### src/rtl/score_keeper_pkg.sv
// rtl/score_keeper_pkg.sv - shared types and widths for the FPGA-Hero scoring path
package fpga_hero_pkg;

    localparam int SCORE_W = 20;
    localparam int PTS_W   = 10;
    localparam int COMBO_W = 10;
    localparam int MULT_W  = 3;

    typedef enum logic [1:0] {
        RES_MISS    = 2'b00,
        RES_GOOD    = 2'b01,
        RES_PERFECT = 2'b10,
        RES_RSVD    = 2'b11
    } note_result_t;

    typedef enum logic [1:0] {
        ST_IDLE    = 2'b00,
        ST_PLAYING = 2'b01,
        ST_DONE    = 2'b10
    } state_t;

endpackage

### src/rtl/score_keeper_if.sv
// rtl/score_keeper_if.sv - judgement-event inputs and scoreboard outputs of score_keeper
interface score_keeper_if;
    import fpga_hero_pkg::*;

    logic               start;
    logic               song_end;
    logic               note_event;
    logic [1:0]         note_result;
    logic [SCORE_W-1:0] score;
    logic [COMBO_W-1:0] combo;
    logic [COMBO_W-1:0] max_combo;
    logic [MULT_W-1:0]  multiplier;
    logic               playing;

    modport master (
        output start, song_end, note_event, note_result,
        input  score, combo, max_combo, multiplier, playing
    );

    modport slave (
        input  start, song_end, note_event, note_result,
        output score, combo, max_combo, multiplier, playing
    );

endinterface

### src/rtl/score_sat_add.sv
// rtl/score_sat_add.sv - registered score accumulator that clamps at the display maximum
module score_sat_add
    import fpga_hero_pkg::*;
#(
    parameter int unsigned MAX_SCORE = 999999
) (
    input  logic               clock,
    input  logic               reset,
    input  logic               clear,
    input  logic               valid,
    input  logic [PTS_W-1:0]   pts,
    output logic [SCORE_W-1:0] score
);

    localparam logic [SCORE_W:0] SAT = MAX_SCORE[SCORE_W:0];

    // One spare bit so the sum can be compared against the ceiling before it wraps.
    logic [SCORE_W:0] sum;

    always_comb begin
        sum = {1'b0, score} + {{(SCORE_W+1-PTS_W){1'b0}}, pts};
    end

    always_ff @(posedge clock) begin
        if (reset || clear) begin
            score <= '0;
        end else if (valid) begin
            score <= (sum > SAT) ? SAT[SCORE_W-1:0] : sum[SCORE_W-1:0];
        end
    end

endmodule

### src/rtl/score_keeper.sv
// rtl/score_keeper.sv - turns note judgements into score, combo and multiplier
module score_keeper
    import fpga_hero_pkg::*;
#(
    parameter int unsigned PERFECT_PTS = 100,
    parameter int unsigned GOOD_PTS    = 50,
    parameter int unsigned COMBO_STEP  = 10,
    parameter int unsigned MAX_MULT    = 4,
    parameter int unsigned MAX_SCORE   = 999999,
    parameter int unsigned MAX_COMBO   = 999
) (
    input  logic        clock,
    input  logic        reset,
    score_keeper_if.slave sk
);

    localparam logic [PTS_W-1:0]   PERFECT_B = PERFECT_PTS[PTS_W-1:0];
    localparam logic [PTS_W-1:0]   GOOD_B    = GOOD_PTS[PTS_W-1:0];
    localparam logic [COMBO_W-1:0] STEP_C    = COMBO_STEP[COMBO_W-1:0];
    localparam logic [COMBO_W-1:0] MAXC      = MAX_COMBO[COMBO_W-1:0];
    localparam logic [COMBO_W-1:0] MULT_TOP  = COMBO_W'(MAX_MULT - 1);
    localparam logic [MULT_W-1:0]  MAXM      = MAX_MULT[MULT_W-1:0];

    state_t             state;
    logic               playing_q;
    logic [COMBO_W-1:0] combo_q, max_q;
    logic [MULT_W-1:0]  mult_q;
    logic [PTS_W-1:0]   pts_q;
    logic               pts_v;
    logic [SCORE_W-1:0] score_q;

    logic               accept, is_hit, clear;
    logic [PTS_W-1:0]   base, pts_n;
    logic [COMBO_W-1:0] combo_n, max_n, step;
    logic [MULT_W-1:0]  mult_n;

    always_comb begin
        accept  = sk.note_event && (state == ST_PLAYING);
        clear   = sk.start && (state != ST_PLAYING);
        is_hit  = (sk.note_result == RES_GOOD) || (sk.note_result == RES_PERFECT);
        base    = (sk.note_result == RES_PERFECT) ? PERFECT_B :
                  (sk.note_result == RES_GOOD)    ? GOOD_B    : '0;
        // Points use the multiplier in force before this note updates it.
        pts_n   = base * PTS_W'(mult_q);
        combo_n = !is_hit ? '0 : (combo_q >= MAXC) ? MAXC : combo_q + COMBO_W'(1);
        max_n   = (combo_n > max_q) ? combo_n : max_q;
        step    = combo_n / STEP_C;
        mult_n  = !is_hit ? MULT_W'(1) :
                  (step >= MULT_TOP) ? MAXM : step[MULT_W-1:0] + MULT_W'(1);
    end

    always_ff @(posedge clock) begin
        if (reset) begin
            state     <= ST_IDLE;
            playing_q <= 1'b0;
            combo_q   <= '0;
            max_q     <= '0;
            mult_q    <= MULT_W'(1);
            pts_q     <= '0;
            pts_v     <= 1'b0;
        end else begin
            case (state)
                ST_IDLE: if (sk.start) begin
                    state     <= ST_PLAYING;
                    playing_q <= 1'b1;
                end
                ST_PLAYING: if (sk.song_end) begin
                    state     <= ST_DONE;
                    playing_q <= 1'b0;
                end
                ST_DONE: if (sk.start) begin
                    state     <= ST_PLAYING;
                    playing_q <= 1'b1;
                end
                default: begin
                    state     <= ST_IDLE;
                    playing_q <= 1'b0;
                end
            endcase

            if (clear) begin
                combo_q <= '0;
                max_q   <= '0;
                mult_q  <= MULT_W'(1);
                pts_v   <= 1'b0;
            end else begin
                pts_v <= accept;
                pts_q <= pts_n;
                if (accept) begin
                    combo_q <= combo_n;
                    max_q   <= max_n;
                    mult_q  <= mult_n;
                end
            end
        end
    end

    score_sat_add #(
        .MAX_SCORE (MAX_SCORE)
    ) u_sat_add (
        .clock (clock),
        .reset (reset),
        .clear (clear),
        .valid (pts_v),
        .pts   (pts_q),
        .score (score_q)
    );

    assign sk.score      = score_q;
    assign sk.combo      = combo_q;
    assign sk.max_combo  = max_q;
    assign sk.multiplier = mult_q;
    assign sk.playing    = playing_q;

endmodule
### src/flat_wrapper.sv
// flat-port wrapper written by rule: the top's interface ports become plain ports
module score_keeper_flat import fpga_hero_pkg::*;
#(
    parameter int unsigned PERFECT_PTS = 100,
    parameter int unsigned GOOD_PTS    = 50,
    parameter int unsigned COMBO_STEP  = 10,
    parameter int unsigned MAX_MULT    = 4,
    parameter int unsigned MAX_SCORE   = 999999,
    parameter int unsigned MAX_COMBO   = 999
)
  (clock, reset, sk_start, sk_song_end, sk_note_event, sk_note_result, sk_score, sk_combo, sk_max_combo, sk_multiplier, sk_playing);
  score_keeper_if sk_i ();
  input  logic clock;
  input  logic reset;
  input wire logic [$bits(sk_i.start)-1:0] sk_start;
  input wire logic [$bits(sk_i.song_end)-1:0] sk_song_end;
  input wire logic [$bits(sk_i.note_event)-1:0] sk_note_event;
  input wire logic [$bits(sk_i.note_result)-1:0] sk_note_result;
  output wire logic [$bits(sk_i.score)-1:0] sk_score;
  output wire logic [$bits(sk_i.combo)-1:0] sk_combo;
  output wire logic [$bits(sk_i.max_combo)-1:0] sk_max_combo;
  output wire logic [$bits(sk_i.multiplier)-1:0] sk_multiplier;
  output wire logic [$bits(sk_i.playing)-1:0] sk_playing;
  assign sk_i.start = sk_start;
  assign sk_i.song_end = sk_song_end;
  assign sk_i.note_event = sk_note_event;
  assign sk_i.note_result = sk_note_result;
  assign sk_score = sk_i.score;
  assign sk_combo = sk_i.combo;
  assign sk_max_combo = sk_i.max_combo;
  assign sk_multiplier = sk_i.multiplier;
  assign sk_playing = sk_i.playing;
  score_keeper #(.PERFECT_PTS(PERFECT_PTS), .GOOD_PTS(GOOD_PTS), .COMBO_STEP(COMBO_STEP), .MAX_MULT(MAX_MULT), .MAX_SCORE(MAX_SCORE), .MAX_COMBO(MAX_COMBO)) u_core (.clock(clock), .reset(reset), .sk(sk_i));
endmodule
### config.mk
export PLATFORM = asap7
export DESIGN_NAME = score_keeper_flat
export DESIGN_NICKNAME = d
export VERILOG_FILES = /design/src/rtl/score_keeper_pkg.sv /design/src/rtl/score_keeper_if.sv /design/src/rtl/score_sat_add.sv /design/src/rtl/score_keeper.sv /design/src/flat_wrapper.sv
export SDC_FILE = /design/constraint.sdc
export NUM_CORES = 1
export LEC_CHECK = 0
export ABC_CLOCK_PERIOD_IN_PS = 1360
export CAP_MARGIN = 0
export CORE_ASPECT_RATIO = 1.2
export CORE_UTILIZATION = 59
export CORNER = BC
export CTS_CLUSTER_DIAMETER = 8
export DETAILED_ROUTE_END_ITERATION = 16
export DONT_BUFFER_PORTS = 1
export GPL_ROUTABILITY_DRIVEN = 1
export PLACE_DENSITY = 0.77
export SKIP_LAST_GASP = 1
export SLEW_MARGIN = 5
export SYNTH_ARGS = -nofsm -noshare
export SYNTH_HDL_FRONTEND = slang
export SYNTH_SLANG_ARGS = --single-unit
### constraint.sdc
# times in ps, capacitances in fF
create_clock -name clock -period 1360 [get_ports clock]
set_input_delay 136 -clock clock [delete_from_list [all_inputs] [get_ports clock]]
set_output_delay 136 -clock clock [all_outputs]
set_load 3 [all_outputs]
# [Word-level counts from Yosys, hierarchy flattened]
# Index checks and enable logic that the tools add are counted.
[op_classes] eq_ne=7 muxes=13 mul=1 magnitude_cmp=4 add_sub_neg=3 n_reduce_logical=9 n_div=1
[op_table] cell="2-to-1 mux 10 bit" n=3
[op_table] cell="adder 20 x 10 -> 21 bit" n=1
[op_table] cell="> comparator 21 x 20 -> 1 bit (second input constant)" n=1
[op_table] cell="2-to-1 mux 20 bit" n=1
[op_table] cell="adder 10 x 1 -> 10 bit (second input constant)" n=1
[op_table] cell="divider 10 x 4 -> 10 bit (second input constant)" n=1
[op_table] cell=">= comparator 10 bit (second input constant)" n=1
[op_table] cell=">= comparator 10 x 2 -> 1 bit (second input constant)" n=1
[op_table] cell="> comparator 10 bit" n=1
[op_table] cell="multiplier 10 x 3 -> 10 bit" n=1
[op_table] cell="2-to-1 mux 3 bit" n=2
[op_table] cell="2-to-1 mux 6 bit" n=1
[op_table] cell="== test 2 x 1 -> 1 bit (second input constant)" n=2
[op_table] cell="== test 2 bit (second input constant)" n=2
[op_table] cell="2-to-1 mux 2 bit" n=2
[op_table] cell="inequality test 2 x 1 -> 1 bit (second input constant)" n=2
[op_table] cell="case mux 2 bit (2 select lines)" n=1
[op_table] cell="AND reduction 2 bit" n=2
[op_table] cell="OR reduction 2 bit" n=2
[op_table] cell="adder 3 x 1 -> 3 bit (second input constant)" n=1
[op_table] cell="logical AND 1 bit" n=2
[op_table] cell="logical NOT 2 bit" n=1
[op_table] cell="logical OR 1 bit" n=2
[op_table] cell="2-to-1 mux 1 bit" n=2
[op_table] cell="other kinds (2)" n=2
[totals] output_inout_bits=44 wordCells=46 in_bits=7 ff_bits=57

# [Longest topological paths before layout]
[logic_depth] depth_word=7 mapped_depth=20 mapped_depth_nobuf=19

# [By module]
# A second synthesis with hierarchy kept.
[hier_totals] hier_cells=610 hier_area_um2=72.900
[modules_own_cells] mod="score_keeper" area_each_um2=44.629 seq_area_each_um2=10.206 cells_each=380 n_inst=1
[modules_own_cells] mod="score_sat_add" area_each_um2=28.271 seq_area_each_um2=5.832 cells_each=230 n_inst=1

# [Worst setup path after synthesis]
# OpenSTA, ideal clock, no wires.
[synth_path] path_kind="register to register" startpoint="register u_core.u_sat_add.score[2]" endpoint="register u_core.u_sat_add.score[16]" setup_slack_ps=892.6 t_arrival_ps=452.3 n_path_buf=2 path_stages_with_launch=20 required_ps=1344.9 period_less_slack_ps=467.4 setup_time_ps=15.1 cell_sequence="DFFHQNx1 > INVx1 > FAx1 > FAx1 > FAx1 > FAx1 > INVx1 > MAJx2 > MAJx2 > FAx1 > FAx1 > OR3x1 > OR3x1 > OA21x2 > AO21x1 > AO21x1 > BUFx2 > BUFx2 > NOR2x1 > OA21x2"
[synth_between] elab_chain_cells=3
[synth_rtl] item="start, declared" line="score_sat_add.sv:12" source="output logic [SCORE_W-1:0] score"
[synth_rtl] item="start signal, assigned" line="score_sat_add.sv:28" source="score <= (sum > SAT) ? SAT[SCORE_W-1:0] : sum[SCORE_W-1:0];"
[synth_rtl] item="adder 20 x 10 -> 21 bit (*)" line="score_sat_add.sv:21" source="sum = {1'b0, score} + {{(SCORE_W+1-PTS_W){1'b0}}, pts};"
[synth_rtl] item="> comparator 21 x 20 -> 1 bit" line="score_sat_add.sv:28"
[synth_rtl] item="2-to-1 mux 20 bit (*)" line="score_sat_add.sv:28"
# Mark *: on every way between the ends. The rest lies on a longest branch, timed or not.
# A chain may end at the register's enable or synchronous reset.

# [Worst setup path after layout]
[layout_path] startpoint="register u_core.u_sat_add.score[2]" endpoint="register u_core.u_sat_add.score[10]"
# Same word-level chain as after synthesis.

==> results.py <==
metrics = {
    "run_status": {
        "status": "finished, final reports clean",
    },
    "min_path": {
        "holdPathStages": 1,
        "min_path_type": "flop to flop",
        "hp-start": "u_core.pts_q[4]",
        "min_to": "u_core.pts_q[4]",
    },
    "timing": {
        "hold_viol_final": 0,
        "timing.setup.tns_ps": 0,
        "rsz0062_at_grt": "no",
        "finClkSkew_ps": 3.48,
        "maxSlewHeadroom_pct": 46.0,
        "period_needed_ps": 500,
        "finalSetupViolCount": 0,
        "finalCritPeriodShare_pct": 36.7,
        "worst_slew_pin_slew_ps": 173,
        "fmax_ghz": 2.00,
        "slew_viol_final": 0,
    },
    "global_routing": {
        "grtUsageTotal_pct": 9.72,
        "gr-total-overflow": 0,
        "grt_max_degree": 32,
        "grt_first_pass_wirelength_um": 1840,
        "grt_pass1_vias": 3968,
    },
    "layout": {
        "register_area_um2": 16.0,
        "fin_cells": 551,
        "final_common_cell": "INVx1",
        "final_nets": 483,
        "layout_common_cells": "INVx1, DFFHQNx1, AO21x1",
        "drive_above_1_share_pct": 30.1,
        "diodes": 0,
        "design_area_um2": 60.2,
        "syn_to_final_growth_pct": 1.40,
        "fill_cells": 568,
        "multi_input_area_um2": 38.3,
    },
    "critical_path": {
        "crit_path_end_kind": "flop",
        "worstPathRequired_ps": 1408,
        "cpPeakStageDelay_ps": 43,
        "critPathMaxFanout": 18,
        "path_class": "flop to flop",
        "reg2reg_slack_ps": 860,
        "cpMaxStageDelayCell": "DFFHQNx1",
        "arrival_ps": 548,
        "r2r-end": "u_core.u_sat_add.score[10]",
        "r2r_start": "u_core.u_sat_add.score[2]",
        "crit_chain": "INVx1, FAx1, FAx1, FAx1, FAx1, INVx1, MAJx2, MAJx2, FAx1, FAx1, OR3x1, OR3x1, OA21x2, AO21x1, AO21x1, AND2x2, AND3x1, AO21x1, AND2x2",
        "cp_common_cell": "FAx1",
        "worstSetupStartpointType": "flop",
        "rr_worst_depth": 19,
    },
    "route": {
        "viasPerCell": 7.83,
        "drc_errors": 0,
        "totalWireLength_um": 1150,
        "drt_iter0_drc": 143,
        "ant_nets": 0,
        "wl_per_cell_um": 2.08,
        "num_vias": 4315,
        "drt-pass1-iter-count": 4,
    },
    "synth": {
        "syn_inst": 493,
        "synth_cell_type_count": 37,
        "synthFlopType": "DFFHQNx1",
        "avgSynthCellArea_um2": 0.120,
        "syn_nets": 506,
        "syn_area_um2": 59.3,
        "yosysWarningCount": 1,
        "postSynth.asyncResetShare_pct": 0,
        "synth-seq-cells": 55,
        "yosysSeqAreaShare_pct": 27.0,
    },
    "clock_network": {
        "numCtsBuffers": 5,
        "cts_resized": 0,
        "h-tree-depth": 2,
        "cts_sinks": 55,
        "cts_hold_buffers": 0,
        "post-cts-setup-buffers": 0,
        "path_clk_slew_ps": 24,
        "insertion_delay_ps": 46,
        "cts_root_buf": "BUFx4",
        "cts_tree": "built",
        "clk_path_buf_depth": 2,
    },
    "placed_design": {
        "hpwl_um": 878,
        "dp.cells": 543,
        "portBuffers": 0,
        "dpl_cell_area_um2": 59.4,
        "gp_congestion": 0.552,
    },
    "pwr": {
        "pwr-share-seq_pct": 53.9,
        "power.share.switching_pct": 30.7,
        "p_int_w": 0.0000835,
        "ir_drop_mv": 0.765,
        "p_comb_share_pct": 18.6,
        "p_leak_nw": 39.6,
        "power_switching_w": 0.0000371,
        "clockPowerShare_pct": 27.5,
        "powerDensity_nw_per_um2": 2010,
    },
    "floorplan": {
        "rows": 40,
        "coreArea_um2": 98.6,
        "io_pins": 51,
        "start_util_pct": 60.2,
        "die_w_um": 11.2,
        "dieArea_um2": 145,
        "die_h_um": 13.0,
    },
    "flow_run": {
        "maxCapViolations": 0,
    },
}
## metal layers
| layer | GRT usage [%] | wire length (um) | vias up |
|---|---|---|---|
| M1 | - | - | 1672 |
| M2 | 18.3 | 370 | 2346 |
| M3 | 23.7 | 651 | 250 |
| M4 | 2.24 | 85 | 47 |
| M5 | 2.30 | 40 | 0 |
| M6 | 0 | 0 | 0 |
| M7 | 0 | 0 | - |
## state kept, by name (all words and copies together), names as in the netlist
register / cells
u_core.state: 2
u_core.sk.combo: 10
u_core.u_sat_add.score: 20
u_core.pts_v: 1
u_core.sk.multiplier: 3
u_core.pts_q: 9
u_core.sk.max_combo: 10
## cell type report
| type | count | share of cell area, % |
|---|---|---|
| clock buffers | 5 | 0.848 |
| clock inverters | 3 | 0.485 |
| inverters | 62 | 4.51 |
| multi-input cells | 346 | 63.6 |
| flip-flops and latches | 55 | 26.7 |
| well taps | 80 | 3.88 |
## logic make-up (layout without fill, tap and decap cells)
| logic type | count (synthesis) | count (layout) | share of synthesized area [%] |
|---|---|---|---|
| AND/OR/NAND/NOR | 161 | 161 | 24.9 |
| AO/OA/AOI/OAI | 148 | 148 | 29.6 |
| buffers and inverters | 92 | 70 | 8.45 |
| flip-flops | 55 | 55 | 27.0 |
| XOR/XNOR | 21 | 21 | 5.68 |
| adder cells (fa/ha/maj) | 16 | 16 | 4.28 |
## per-stage QoR
| step | total power [W] | worst slack (ps) | utilization (%) | hold slack, ps |
|---|---|---|---|---|
| finish | 0.000121 | 860 | 61.0 | 41.6 |
| global route | 0.000124 | 840 | 61.0 | 42.9 |
| CTS | 0.000121 | 860 | 61.0 | 41.6 |
| detailed placement | 0.0000899 | 854 | 60.2 | 40.8 |
| global placement | 0.0000897 | 863 | 60.2 | 40.3 |
| floorplan | 0.0000889 | 893 | - | 39.0 |
## power by group through the flow
stage          logic (W)  clock network (W)  registers [W]
2_1_floorplan  0.0000221                  0      0.0000667
3_3_place_gp   0.0000222                  0      0.0000675
3_5_place_dp   0.0000223                  0      0.0000676
4_1_cts        0.0000224          0.0000333      0.0000651
5_1_grt        0.0000233          0.0000349      0.0000653
6_report       0.0000224          0.0000332      0.0000651
## worst max-delay path: cells and delay by family (launching register included)
family,cells,cell delay [ps]
compound gates,4,93
simple gates,5,125
flops,1,43
buf+inv,2,34
fa+ha+maj,8,202
## synth_stat cells, types with 2 or more instances
cell type,number,area (um^2)
INVx1,62,2.71
DFFHQNx1,55,16.0
AO21x1,34,2.97
OA21x2,32,3.27
NAND2x1,29,2.54
AND2x2,27,2.36
OA211x2,27,3.15
OR3x1,27,2.36
BUFx2,26,1.90
NOR2x1,23,2.01
XNOR2x2,20,3.21
AND3x1,18,1.57
AOI211x1,12,2.10
MAJx2,10,1.31
OAI21x1,10,1.17
OR2x2,10,0.875
OR4x1,9,0.919
AND4x1,8,0.816
AO221x1,8,1.17
AOI21x1,7,0.816
FAx1,6,1.22
AO32x1,4,0.467
AOI221x1,4,0.816
AND5x1,3,0.350
BUFx3,3,0.262
NOR3x1,3,0.481
OR5x1,3,0.350
AO211x2,2,0.467
AO22x1,2,0.262
OA22x2,2,0.292
## how the worst max path moves through the flow
stage | depth (start not counted) | to | start
2_1_floorplan | 19 | u_core.u_sat_add.score[16] | u_core.u_sat_add.score[2]
3_3_place_gp | 19 | u_core.u_sat_add.score[10] | u_core.u_sat_add.score[2]
3_5_place_dp | 19 | u_core.u_sat_add.score[10] | u_core.u_sat_add.score[2]
4_1_cts | 19 | u_core.u_sat_add.score[10] | u_core.u_sat_add.score[2]
5_1_grt | 19 | u_core.u_sat_add.score[10] | u_core.u_sat_add.score[2]
6_report | 19 | u_core.u_sat_add.score[10] | u_core.u_sat_add.score[2]
No activity file was read; power rests on OpenSTA's default activity.
